[config.mk]
export PLATFORM = asap7
export DESIGN_NAME = pipeline_ctrl_flat
export DESIGN_NICKNAME = d
export VERILOG_FILES = /design/src/rtl/pipeline_ctrl_if.sv /design/src/rtl/pipeline_ctrl.sv /design/src/flat_wrapper.sv
export SDC_FILE = /design/constraint.sdc
export NUM_CORES = 1
export LEC_CHECK = 0
export BUFFER_PORTS_ARGS = -buffer_cell BUFx4_ASAP7_75t_R
export CORE_MARGIN = 1.5
export CORE_UTILIZATION = 50
export CORNER = WC
export DETAILED_ROUTE_END_ITERATION = 8
export GPL_ROUTABILITY_DRIVEN = 0
export PLACE_DENSITY_LB_ADDON = 0.25
export SYNTH_ARGS = -nofsm -noshare
export SYNTH_HDL_FRONTEND = slang
export SYNTH_SLANG_ARGS = --single-unit
[constraint.sdc]
# times in ps, capacitances in fF
create_clock -name clk -period 400 [get_ports clk]
set_input_delay 20 -clock clk [delete_from_list [all_inputs] [get_ports clk]]
set_output_delay 20 -clock clk [all_outputs]
set_load 2 [all_outputs]
[src/rtl/pipeline_ctrl_if.sv]
// Hazard/redirect bundle between pipeline stages and the pipeline controller.
// Build option PIPELINE_CTRL_PERF_CNT_EN adds the stall-cycle counter output.
interface pipeline_ctrl_if;
  logic        stallreq_if_i;
  logic        stallreq_id_i;
  logic        stallreq_ex_i;
  logic        stallreq_mem_i;
  logic        ex_br_i;
  logic [31:0] ex_br_addr_i;
  logic        trap_i;
  logic [5:0]  stall_o;
  logic        br_o;
  logic [31:0] br_addr_o;
  logic        flush_o;
  logic        busy_o;
`ifdef PIPELINE_CTRL_PERF_CNT_EN
  logic [31:0] stall_cnt_o;
`endif

  // Controller side.
  modport master (
    input  stallreq_if_i, stallreq_id_i, stallreq_ex_i, stallreq_mem_i,
    input  ex_br_i, ex_br_addr_i, trap_i,
`ifdef PIPELINE_CTRL_PERF_CNT_EN
    output stall_cnt_o,
`endif
    output stall_o, br_o, br_addr_o, flush_o, busy_o
  );

  // Pipeline-stage side.
  modport slave (
    output stallreq_if_i, stallreq_id_i, stallreq_ex_i, stallreq_mem_i,
    output ex_br_i, ex_br_addr_i, trap_i,
`ifdef PIPELINE_CTRL_PERF_CNT_EN
    input  stall_cnt_o,
`endif
    input  stall_o, br_o, br_addr_o, flush_o, busy_o
  );
endinterface

[src/rtl/pipeline_ctrl.sv]
// Pipeline stall/redirect/trap-flush controller; stall and branch outputs are combinational (0 cycles).
// No backpressure: stalled branches are parked in a one-entry pending register. Option: PIPELINE_CTRL_PERF_CNT_EN.
module pipeline_ctrl #(
  parameter logic [31:0] TRAP_VEC = 32'h0000_0100
) (
  input  logic            clk,
  input  logic            rst,
  pipeline_ctrl_if.master ctrl
);

  typedef enum logic [1:0] {
    IDLE  = 2'd0,
    DRAIN = 2'd1,
    FLUSH = 2'd2
  } state_t;

  state_t      r_state;
  logic        r_pend_vld;
  logic [31:0] r_pend_addr;

  state_t      w_state_nxt;
  logic        w_pend_vld_nxt;
  logic [31:0] w_pend_addr_nxt;
  logic [5:0]  w_stall_idle;
  logic [5:0]  w_stall;
  logic        w_br;
  logic [31:0] w_br_addr;
  logic        w_flush;
  logic        w_busy;

  // Deepest requesting stage wins; it freezes itself and everything upstream.
  always_comb begin
    if (ctrl.stallreq_mem_i)     w_stall_idle = 6'b011111;
    else if (ctrl.stallreq_ex_i) w_stall_idle = 6'b001111;
    else if (ctrl.stallreq_id_i) w_stall_idle = 6'b000111;
    else if (ctrl.stallreq_if_i) w_stall_idle = 6'b000011;
    else                         w_stall_idle = 6'b000000;
  end

  always_comb begin
    w_state_nxt     = r_state;
    w_pend_vld_nxt  = r_pend_vld;
    w_pend_addr_nxt = r_pend_addr;
    w_stall         = 6'b000000;
    w_br            = 1'b0;
    w_br_addr       = 32'h0000_0000;
    w_flush         = 1'b0;
    w_busy          = 1'b0;
    case (r_state)
      IDLE: begin
        w_stall = w_stall_idle;
        if (ctrl.trap_i) begin
          w_state_nxt    = ctrl.stallreq_mem_i ? DRAIN : FLUSH;
          w_pend_vld_nxt = 1'b0;
        end else begin
          w_br = (ctrl.ex_br_i | r_pend_vld) & ~w_stall_idle[0];
          if (w_br) begin
            w_br_addr      = ctrl.ex_br_i ? ctrl.ex_br_addr_i : r_pend_addr;
            w_pend_vld_nxt = 1'b0;
          end else if (ctrl.ex_br_i) begin
            w_pend_vld_nxt  = 1'b1;
            w_pend_addr_nxt = ctrl.ex_br_addr_i;
          end
        end
      end
      DRAIN: begin
        // MEM keeps running so its outstanding access can complete before the flush.
        w_stall        = 6'b001111;
        w_busy         = 1'b1;
        w_pend_vld_nxt = 1'b0;
        if (!ctrl.stallreq_mem_i) w_state_nxt = FLUSH;
      end
      FLUSH: begin
        w_flush        = 1'b1;
        w_br           = 1'b1;
        w_br_addr      = TRAP_VEC;
        w_busy         = 1'b1;
        w_pend_vld_nxt = 1'b0;
        w_state_nxt    = IDLE;
      end
      default: begin
        w_state_nxt    = IDLE;
        w_pend_vld_nxt = 1'b0;
      end
    endcase
    // Outputs are quiet throughout the reset cycle, whatever state is being left.
    if (rst) begin
      w_stall   = 6'b000000;
      w_br      = 1'b0;
      w_br_addr = 32'h0000_0000;
      w_flush   = 1'b0;
      w_busy    = 1'b0;
    end
  end

  always_ff @(posedge clk) begin
    if (rst) begin
      r_state     <= IDLE;
      r_pend_vld  <= 1'b0;
      r_pend_addr <= 32'h0000_0000;
    end else begin
      r_state     <= w_state_nxt;
      r_pend_vld  <= w_pend_vld_nxt;
      r_pend_addr <= w_pend_addr_nxt;
    end
  end

  assign ctrl.stall_o   = w_stall;
  assign ctrl.br_o      = w_br;
  assign ctrl.br_addr_o = w_br_addr;
  assign ctrl.flush_o   = w_flush;
  assign ctrl.busy_o    = w_busy;

`ifdef PIPELINE_CTRL_PERF_CNT_EN
  logic [31:0] r_stall_cnt;

  always_ff @(posedge clk) begin
    if (rst)            r_stall_cnt <= 32'h0000_0000;
    else if (|w_stall)  r_stall_cnt <= r_stall_cnt + 32'd1;
  end

  assign ctrl.stall_cnt_o = r_stall_cnt;
`endif

endmodule
[src/flat_wrapper.sv]
// flat-port wrapper written by rule: the top's interface ports become plain ports
module pipeline_ctrl_flat 
#(
  parameter logic [31:0] TRAP_VEC = 32'h0000_0100
)
  (clk, rst, ctrl_stallreq_if_i, ctrl_stallreq_id_i, ctrl_stallreq_ex_i, ctrl_stallreq_mem_i, ctrl_ex_br_i, ctrl_ex_br_addr_i, ctrl_trap_i, ctrl_stall_o, ctrl_br_o, ctrl_br_addr_o, ctrl_flush_o, ctrl_busy_o);
  pipeline_ctrl_if ctrl_i ();
  input  logic clk;
  input  logic rst;
  input wire logic [$bits(ctrl_i.stallreq_if_i)-1:0] ctrl_stallreq_if_i;
  input wire logic [$bits(ctrl_i.stallreq_id_i)-1:0] ctrl_stallreq_id_i;
  input wire logic [$bits(ctrl_i.stallreq_ex_i)-1:0] ctrl_stallreq_ex_i;
  input wire logic [$bits(ctrl_i.stallreq_mem_i)-1:0] ctrl_stallreq_mem_i;
  input wire logic [$bits(ctrl_i.ex_br_i)-1:0] ctrl_ex_br_i;
  input wire logic [$bits(ctrl_i.ex_br_addr_i)-1:0] ctrl_ex_br_addr_i;
  input wire logic [$bits(ctrl_i.trap_i)-1:0] ctrl_trap_i;
  output wire logic [$bits(ctrl_i.stall_o)-1:0] ctrl_stall_o;
  output wire logic [$bits(ctrl_i.br_o)-1:0] ctrl_br_o;
  output wire logic [$bits(ctrl_i.br_addr_o)-1:0] ctrl_br_addr_o;
  output wire logic [$bits(ctrl_i.flush_o)-1:0] ctrl_flush_o;
  output wire logic [$bits(ctrl_i.busy_o)-1:0] ctrl_busy_o;
  assign ctrl_i.stallreq_if_i = ctrl_stallreq_if_i;
  assign ctrl_i.stallreq_id_i = ctrl_stallreq_id_i;
  assign ctrl_i.stallreq_ex_i = ctrl_stallreq_ex_i;
  assign ctrl_i.stallreq_mem_i = ctrl_stallreq_mem_i;
  assign ctrl_i.ex_br_i = ctrl_ex_br_i;
  assign ctrl_i.ex_br_addr_i = ctrl_ex_br_addr_i;
  assign ctrl_i.trap_i = ctrl_trap_i;
  assign ctrl_stall_o = ctrl_i.stall_o;
  assign ctrl_br_o = ctrl_i.br_o;
  assign ctrl_br_addr_o = ctrl_i.br_addr_o;
  assign ctrl_flush_o = ctrl_i.flush_o;
  assign ctrl_busy_o = ctrl_i.busy_o;
  pipeline_ctrl #(.TRAP_VEC(TRAP_VEC)) u_core (.clk(clk), .rst(rst), .ctrl(ctrl_i));
endmodule
==> impl_metrics.json, run 1 <==
{
  "outcome": "finished with violations",
  "powerDensity_mw_per_mm2": 4320,
  "finalClockSkew_ps": 6.74,
  "first_pass_iters": 2,
  "synthAdderAreaFrac_pct": 0,
  "synth_ff_type": "DFFHQNx1",
  "cts-root-buf": "BUFx2",
  "setup_ws_ps": -15.4,
  "grt_max_degree": 63,
  "synth_area_leaders": "DFFHQNx1, OA211x2, OA21x2, AND2x2, NOR2x1",
  "p_leak_nw": 744,
  "regArea_um2": 10.2,
  "wl_per_cell_um": 1.66,
  "syn_nets": 318,
  "critPathCaptureType": "primary output",
  "grt_pass1_vias": 2238,
  "layout-drive-gt1-share_pct": 65.4,
  "reg2reg_slack_ps": 13,
  "cp_data_required_time_ps": 380,
  "reg2reg_to": "u_core.r_pend_addr[0]",
  "slew_violations": 0,
  "mappedNetlistArea_um2": 32.9,
  "crit_type": "flip-flop to primary output",
  "ys_top_cells_by_count": "AND2x2, BUFx2, DFFHQNx1",
  "cp_slowest_cell": "DFFHQNx1",
  "postRouteAntennaNets": 0,
  "cp_max_fo": 18,
  "n_antenna_cell": 0,
  "rsz0062_at_grt": "yes",
  "use_m2_pct": 13.0,
  "n_fill_cell": 379,
  "min_period_over_period_pct": 104,
  "min_period_ps": 415,
  "area_delta_synth_final_pct": 26.6,
  "grtUsagem3_pct": 11.4,
  "yosysTopAreaCellShare_pct": 31.0,
  "top_usage_layer": "M2",
  "path_cells": "INVx1 -> OR4x1 -> NOR2x2 -> BUFx6f -> OA211x2 -> BUFx6f",
  "drc_errors": 0,
  "synth-seq-cells": 35,
  "startpoint_type": "flip-flop",
  "wl_um": 641,
  "cts_max_level": 2,
  "worst_pin_slew_ps": 180,
  "fp.dieW_um": 11.1,
  "clk_latency_ps": 77,
  "fp.dieH_um": 11.1,
  "synth-async-reset-ratio_pct": 0,
  "gr-usage-m4_pct": 3.57,
  "hold_path.class": "primary input to flip-flop",
  "reg2reg_from": "u_core.r_state[1]",
  "vias_per_cell": 6.06,
  "synth_comb_area_leader": "simple AND/OR/NAND/NOR gates",
  "synth_most_common_cell": "AND2x2",
  "setup_viol": 34,
  "slew_headroom_pct": 43.6,
  "clk_pin_slew_ps": 51,
  "place_hpwl_um": 485,
  "syn_area_per_cell_um2": 0.118,
  "rows": 29,
  "clk_path_buf_depth": 2,
  "grt_pass1_wl_um": 1010,
  "vdd_drop_max_mv": 1.47,
  "worstPathArrival_ps": 395,
  "io_pins": 81,
  "synthSimpleGateAreaFrac_pct": 30.5,
  "endpoint": "ctrl_br_addr_o[6]",
  "fmax_mhz": 2410,
  "track_usage_pct": 6.27,
  "cap_violations": 0,
  "overflow": 0,
  "fin_tns_setup_ps": -411,
  "synth_top_area_cell": "DFFHQNx1",
  "coreArea_um2": 63.4,
  "hold_viol_final": 0,
  "timing.critical_path.mode_cell": "BUFx6f",
  "cp-startpoint": "u_core.r_state[1]",
  "violations": "setup timing",
  "synth_compound_area_share_pct": 22.7,
  "drt-initial-drc-count": 41,
  "numPortBuffers": 79,
  "cts_tree": "done",
  "slowest_delay_ps": 90,
  "synth.distinct_cells": 21,
  "rr_worst_depth": 6,
  "synth_xor_area_share_pct": 0.487,
  "die_area_um2": 124,
  "power_w": 0.000180,
  "multiInputGateArea_um2": 17.7,
  "seq_area_frac_synth_pct": 31.0,
  "start_util_pct": 51.9,
  "final_nets": 366,
  "cts_made_buffers": 5,
  "syn-instance-count": 278,
  "yosysWarnings": 1,
  "post-place-ws_ps": 45.1,
  "cts.sinks": 35,
  "vias": 2333
}
-- per-stage QoR --
step / cells / instance area (um^2) / hold slack, ps / util (%)
2_1_floorplan: 278 / 32.9 / 30.9 / -
6_report: 385 / 41.7 / 7.90 / 65.7
5_1_grt: 385 / 41.7 / 0.410 / 65.7
4_1_cts: 384 / 41.6 / 3.51 / 65.6
3_5_place_dp: 372 / 39.0 / 74.9 / 61.5
3_3_place_gp: 372 / 39.0 / 74.7 / 61.5
-- worst min-delay path by stage --
stage | start | end | slack (ps) | depth (start not counted)
6_report | ctrl_stallreq_mem_i | u_core.r_state[1] | 8 | 4
5_1_grt | ctrl_ex_br_addr_i[3] | u_core.r_pend_addr[3] | 0.4 | 3
4_1_cts | ctrl_stallreq_mem_i | u_core.r_state[1] | 4 | 4
3_5_place_dp | ctrl_stallreq_mem_i | u_core.r_state[0] | 75 | 2
3_3_place_gp | ctrl_stallreq_mem_i | u_core.r_state[0] | 75 | 2
2_1_floorplan | ctrl_stallreq_mem_i | u_core.r_state[0] | 31 | 1
-- flip-flops by register name, summed over array words and instances, names as in the netlist --
register and count:
u_core.r_state 2, u_core.r_pend_vld 1, u_core.r_pend_addr 32
-- placed cells by master, fill, tap and decap left out, types with 3 or more instances in the layout --
cell / instances
AND2x2: 38
AO21x1: 3
BUFx2: 14
BUFx4: 46
BUFx6f: 36
DFFHQNx1: 35
INVx1: 5
NAND2x1: 31
NOR2x1: 33
OA211x2: 32
OA21x2: 34
-- per-layer routing --
metal	routed length, um	vias to the layer above
M4	55	48
M2	251	1202
M3	287	104
M7	0	-
M5	46	0
M6	0	0
M1	-	979
-- power by group --
part / total [W] / switching (W) / internal, W
clock: 0.0000506 / 0.0000280 / 0.0000226
combinational: 0.0000402 / 0.0000168 / 0.0000228
sequential: 0.0000895 / 0.00000307 / 0.0000863
total: 0.000180 / 0.0000479 / 0.000132
-- worst max-delay path: cells and delay by family, from the launching register on --
family / cells / cell delay [ps]
buffers and inverters: 3 / 84
and+or+nand+nor: 2 / 96
DFF: 1 / 90
AOI/OAI and AO/OA: 1 / 45
-- repair_timing --
action / CTS / global route
gates resized for setup: 70 / 1
endpoints found under the setup margin: 33 / 33
hold buffers: 2 / 0
setup buffers: 2 / 1
pin swaps: 1 / 2
hold endpoints to repair: 3 / 0
-- final cells by class --
class / instances / share of cell area [%]
multi-input combinational: 181 / 42.4
inverter: 8 / 0.979
tap: 58 / 4.06
tie: 1 / 0.105
clock inverter: 1 / 0.175
sequential: 35 / 24.5
timing repair buffer: 94 / 26.2
clock buffer: 7 / 1.64
-- logic make-up after synthesis --
group,count (synthesis)
XOR/XNOR,1
other,1
buffers and inverters,61
flip-flops,35
AND/OR/NAND/NOR,111
AO/OA/AOI/OAI,69
Power figures use the tool's default switching activity.
==> run 2, diff against run 1 <==
clock period = 410 ps   (was 400 ps; I/O delays follow)
==> run 2 against run 1 <==
The run still ends with setup timing unresolved. Hold slack better by 2.8 ps. Cell area up 0.66%. Critical path depth unchanged. Worst setup slack better by 8.2 ps. Utilization up 0.44 points. Total power down 3.1%. Non-clock buffer count up 1. Sequential share of layout area down 0.16 points. Count of clock-buffer cells in the layout up 1. Sequential power down 2.3%. Combinational power about the same. Final cell count up 0.26%. Highest routed layer unchanged.
==> impl_metrics.json, run 2 (same netlist as run 1, synthesis figures left out) <==
{
  "final_nets": 367,
  "drc_errors": 0,
  "startpoint_type": "flip-flop",
  "rsz0062_at_grt": "yes",
  "track_usage_pct": 6.35,
  "powerDensity_mw_per_mm2": 4160,
  "n_antenna_cell": 0,
  "first_pass_iters": 3,
  "outcome": "finished with violations",
  "fp.dieW_um": 11.1,
  "largest_reg_flops": 32,
  "regMostFlops": "u_core.r_pend_addr",
  "coreArea_um2": 63.4,
  "clk_latency_ps": 75,
  "grt_pass1_vias": 2244,
  "vdd_drop_max_mv": 1.41,
  "slew_violations": 0,
  "hold_viol_final": 0,
  "grt_pass1_wl_um": 1030,
  "wl_um": 641,
  "vias_per_cell": 6.12,
  "final_common_cell": "BUFx4",
  "grt_max_degree": 63,
  "setup_ws_ps": -7.26,
  "crit_type": "flip-flop to primary output",
  "violations": "setup timing",
  "hold_path.class": "primary input to flip-flop",
  "finalClockSkew_ps": 5.86,
  "rows": 29,
  "cap_violations": 0,
  "cts_made_buffers": 5,
  "cts.sinks": 35,
  "cts_tree": "done",
  "cts_max_level": 2,
  "whs_ps": 10.7,
  "clk_path_buf_depth": 2,
  "io_pins": 81,
  "slew_headroom_pct": 48.5,
  "area_delta_synth_final_pct": 27.5,
  "wl_per_cell_um": 1.66,
  "worstPathArrival_ps": 397,
  "p_leak_nw": 753,
  "power_w": 0.000175,
  "clk_pin_slew_ps": 49,
  "start_util_pct": 51.9,
  "drt-initial-drc-count": 39,
  "final_cell_mix": "BUFx4, BUFx6f, AND2x2",
  "postRouteAntennaNets": 0,
  "layout-drive-gt1-share_pct": 65.5,
  "overflow": 0,
  "cp_data_required_time_ps": 390,
  "fmax_mhz": 2400,
  "vias": 2364,
  "min_period_over_period_pct": 102,
  "largestRegisters": "u_core.r_pend_addr x32, u_core.r_state x2, u_core.r_pend_vld x1",
  "cts-root-buf": "BUFx2",
  "die_area_um2": 124,
  "setup_viol": 31,
  "min_period_ps": 417,
  "worst_pin_slew_ps": 165,
  "post-place-ws_ps": 52.7,
  "numPortBuffers": 79,
  "critPathCaptureType": "primary output",
  "place_hpwl_um": 488,
  "fp.dieH_um": 11.1,
  "cp_max_fo": 18
}
-- run 2: cell types whose count changed in the layout (fill, tap and decap cells not counted), sizes merged --
cell and change:
INV -1, BUF +2
-- run 2: final cells by class --
class	instances	area [um^2]
sequential	35	10.2
tie	1	0.0437
timing repair buffer	95	11.2
tap	58	1.69
inverter	8	0.408
multi-input combinational	181	17.7
fill	351	21.5
clock buffer	8	0.714
-- run 2: final timing paths --
check                              from                endpoint  slack, ps  depth (start not counted)
setup / recovery      u_core.r_state[1]       ctrl_br_addr_o[4]         -7                          6
hold reg to reg   u_core.r_pend_addr[1]   u_core.r_pend_addr[1]        115                          2
setup reg to reg      u_core.r_state[1]  u_core.r_pend_addr[25]         20                          6
hold / removal      ctrl_stallreq_mem_i       u_core.r_state[1]         11                          4
-- run 2: worst max-delay path, cell delays in order, from the launching register on --
cell and delay, ps:
DFFHQNx1 90, INVx1 21, OR4x1 72, NOR2x2 25, BUFx6f 37, OA211x2 46, BUFx6f 27
-- run 2: power by group --
part           switching (W)  internal (W)
Clock              0.0000260     0.0000214
Combinational      0.0000165     0.0000228
Sequential        0.00000303     0.0000842
-- run 2: timing repair --
item | 4_1_cts | 5_1_grt
pin swaps | 0 | 2
cloned | 0 | 0
gates resized for setup | 66 | 9
setup endpoints to repair | 33 | 33
setup buffers | 1 | 1
hold buffers | 1 | 1
endpoints found under the hold margin | 2 | 1
-- run 2: through the flow --
stage                     area, um^2  cells  setup TNS (ps)  utilization, %
after floorplan                 32.9    278               0               -
after global placement          39.2    374               0            61.9
after detailed placement        39.2    374               0            61.9
after CTS                       41.6    384            -177            65.5
after global routing            42.0    386            -757            66.2
final                           42.0    386            -144            66.2
-- run 2: metal layers --
metal,global-route usage (%),vias up,wire (um)
M2,13.8,1205,252
M1,-,981,-
M7,0,-,0
M6,0,0,0
M5,3.25,0,52
M4,3.31,48,58
M3,11.0,130,277
==> run 3, diff against run 2 <==
--- a/config.mk
+++ b/config.mk
@@ -7,2 +7,3 @@
 export LEC_CHECK = 0
+export ABC_CLOCK_PERIOD_IN_PS = 410
 export BUFFER_PORTS_ARGS = -buffer_cell BUFx4_ASAP7_75t_R
==> constraint.sdc (replaced) <==
# times in ps, capacitances in fF
create_clock -name clk -period 410 [get_ports clk]
set_input_delay 41 -clock clk [delete_from_list [all_inputs] [get_ports clk]]
set_output_delay 41 -clock clk [all_outputs]
set_load 2 [all_outputs]
==> run 3 against run 2 <==
The flow still finishes with violations (setup timing). First-iteration DRC count up 23%. Die area unchanged. Total power decreased by 5.9%. Non-clock buffer count shrank 4. Sequential power about the same. Sequential cell count did not move. Combinational power decreased by 3%. Utilization decreased by 1.1 points. Register-to-register slack got worse by 6 ps. Worst setup slack got worse by 19 ps. Sequential share of layout area up 0.42 points. Global-route usage down 0.25 points. Critical endpoint is now ctrl_br_addr_o[26]. Largest power group unchanged. Highest routed layer unchanged.
==> impl_metrics.json, run 3 (same netlist as run 1, synthesis figures left out) <==
{
  "dp_cells": 370,
  "grt_pass1_wl_um": 1000,
  "p_leak_nw": 734,
  "regMostFlops": "u_core.r_pend_addr",
  "postRouteAntennaNets": 0,
  "wl_per_cell_um": 1.62,
  "largest_reg_flops": 32,
  "hold_path.class": "primary input to flip-flop",
  "vias_per_cell": 6.02,
  "coreArea_um2": 63.4,
  "layoutNonFillerInstCount": 381,
  "fp.dieH_um": 11.1,
  "vias": 2295,
  "final_cell_mix": "BUFx4, AND2x2, BUFx6f",
  "multiInputGateArea_um2": 17.7,
  "power_w": 0.000164,
  "track_usage_pct": 6.10,
  "min_period_over_period_pct": 106,
  "cts.sinks": 35,
  "setup_viol": 36,
  "numPortBuffers": 79,
  "hold_viol_final": 0,
  "violations": "setup timing",
  "path_cells": "INVx1 -> OR4x1 -> NOR2x2 -> BUFx6f -> OA211x2 -> BUFx4f",
  "cp_slowest_cell": "DFFHQNx1",
  "drc_errors": 0,
  "final_nets": 363,
  "n_antenna_cell": 0,
  "cts_tree": "done",
  "crit_buf_inv": 3,
  "finalClockSkew_ps": 7.95,
  "cp_max_fo": 16,
  "post-place-ws_ps": 30.6,
  "final_common_cell": "BUFx4",
  "drt-initial-drc-count": 48,
  "start_util_pct": 51.9,
  "clk_pin_slew_ps": 50,
  "grt_pass1_vias": 2224,
  "cts_max_level": 2,
  "worst_pin_slew_ps": 164,
  "wl_um": 616,
  "outcome": "finished with violations",
  "cap_violations": 0,
  "cts_made_buffers": 5,
  "rows": 29,
  "slew_headroom_pct": 48.7,
  "clk_path_buf_depth": 2,
  "vdd_drop_max_mv": 1.52,
  "die_area_um2": 124,
  "worstPathArrival_ps": 395,
  "io_pins": 81,
  "crit_type": "flip-flop to primary output",
  "layout-drive-gt1-share_pct": 65.0,
  "min_period_ps": 436,
  "setup_ws_ps": -26.2,
  "regArea_um2": 10.2,
  "area_delta_synth_final_pct": 25.3,
  "fmax_mhz": 2290,
  "cts-root-buf": "BUFx2",
  "slowest_delay_ps": 89,
  "cp_data_required_time_ps": 369,
  "place_hpwl_um": 461,
  "whs_ps": 6.02,
  "fp.dieW_um": 11.1,
  "rr_worst_depth": 6,
  "clk_latency_ps": 76,
  "rsz0062_at_grt": "yes",
  "slew_violations": 0,
  "grt_max_degree": 63,
  "holdPathStages": 3,
  "cp_num_cells": 6,
  "crit_family": "simple AND/OR/NAND/NOR gates",
  "overflow": 0,
  "first_pass_iters": 4,
  "powerDensity_mw_per_mm2": 3990,
  "largestRegisters": "u_core.r_pend_addr x32, u_core.r_state x2, u_core.r_pend_vld x1",
  "critPathCaptureType": "primary output",
  "startpoint_type": "flip-flop",
  "n_fill_cell": 350
}
==> run 3: cell types whose count changed in the layout (fill, tap and decap cells not counted) <==
cell	before	now
BUFx2	14	12
BUFx4	46	44
BUFx6f	39	37
AND2x2	37	38
AND2x4	1	0
BUFx10	1	0
BUFx4f	0	1
INVx3	1	2
==> run 3: what timing repair did <==
item	in CTS	in global routing
hold endpoints to repair	0	1
setup buffers	0	3
endpoints found under the setup margin	33	35
gates resized for setup	64	6
pin swaps	0	3
hold buffers	0	1
==> run 3: worst reg2reg max path, stage delays in order (launching register included) <==
cell	delay, ps
DFFHQNx1	89
BUFx2	32
BUFx2	33
AND5x2	63
BUFx3	74
AND2x2	56
OA21x2	31
==> run 3: layout make-up <==
| cell class | instances | area share [%] |
|---|---|---|
| Timing Repair Buffer | 91 | 26.0 |
| Clock buffer | 6 | 1.06 |
| Sequential cell | 35 | 24.7 |
| Tap cell | 58 | 4.10 |
| Multi-Input combinational cell | 181 | 42.8 |
| Clock inverter | 1 | 0.177 |
| Inverter | 8 | 0.990 |
| Tie cell | 1 | 0.106 |
==> run 3: where the power goes <==
part / internal (W) / leakage (nW) / total [W] / switching [W]
combinational: 0.0000220 / 636 / 0.0000390 / 0.0000163
sequential: 0.0000842 / 91.9 / 0.0000873 / 0.00000295
clock: 0.0000125 / 6.72 / 0.0000382 / 0.0000257
total: 0.000119 / 734 / 0.000164 / 0.0000450
==> run 3: worst paths after layout <==
kind / start / to / slack [ps]
max: u_core.r_state[1] / ctrl_br_addr_o[26] / -26
min: ctrl_stallreq_mem_i / u_core.r_state[1] / 6
max reg2reg: u_core.r_state[1] / u_core.r_pend_addr[4] / 14
min reg2reg: u_core.r_pend_addr[0] / u_core.r_pend_addr[0] / 116
==> run 3: metal layers <==
layer	global-route usage, %	up-vias	wire length, um
M4	3.86	50	67
M1	-	972	-
M5	3.12	0	51
M6	0	0	0
M7	0	-	0
M3	10.9	119	267
M2	12.3	1154	230
==> run 3: per-stage QoR <==
stage                     util [%]  area (um^2)  TNS [ps]
after floorplan                  -         32.9         0
after global placement        61.4         38.9         0
after detailed placement      61.4         38.9         0
after CTS                     64.3         40.8      -878
after global routing          65.0         41.2     -1412
final                         65.0         41.2      -762
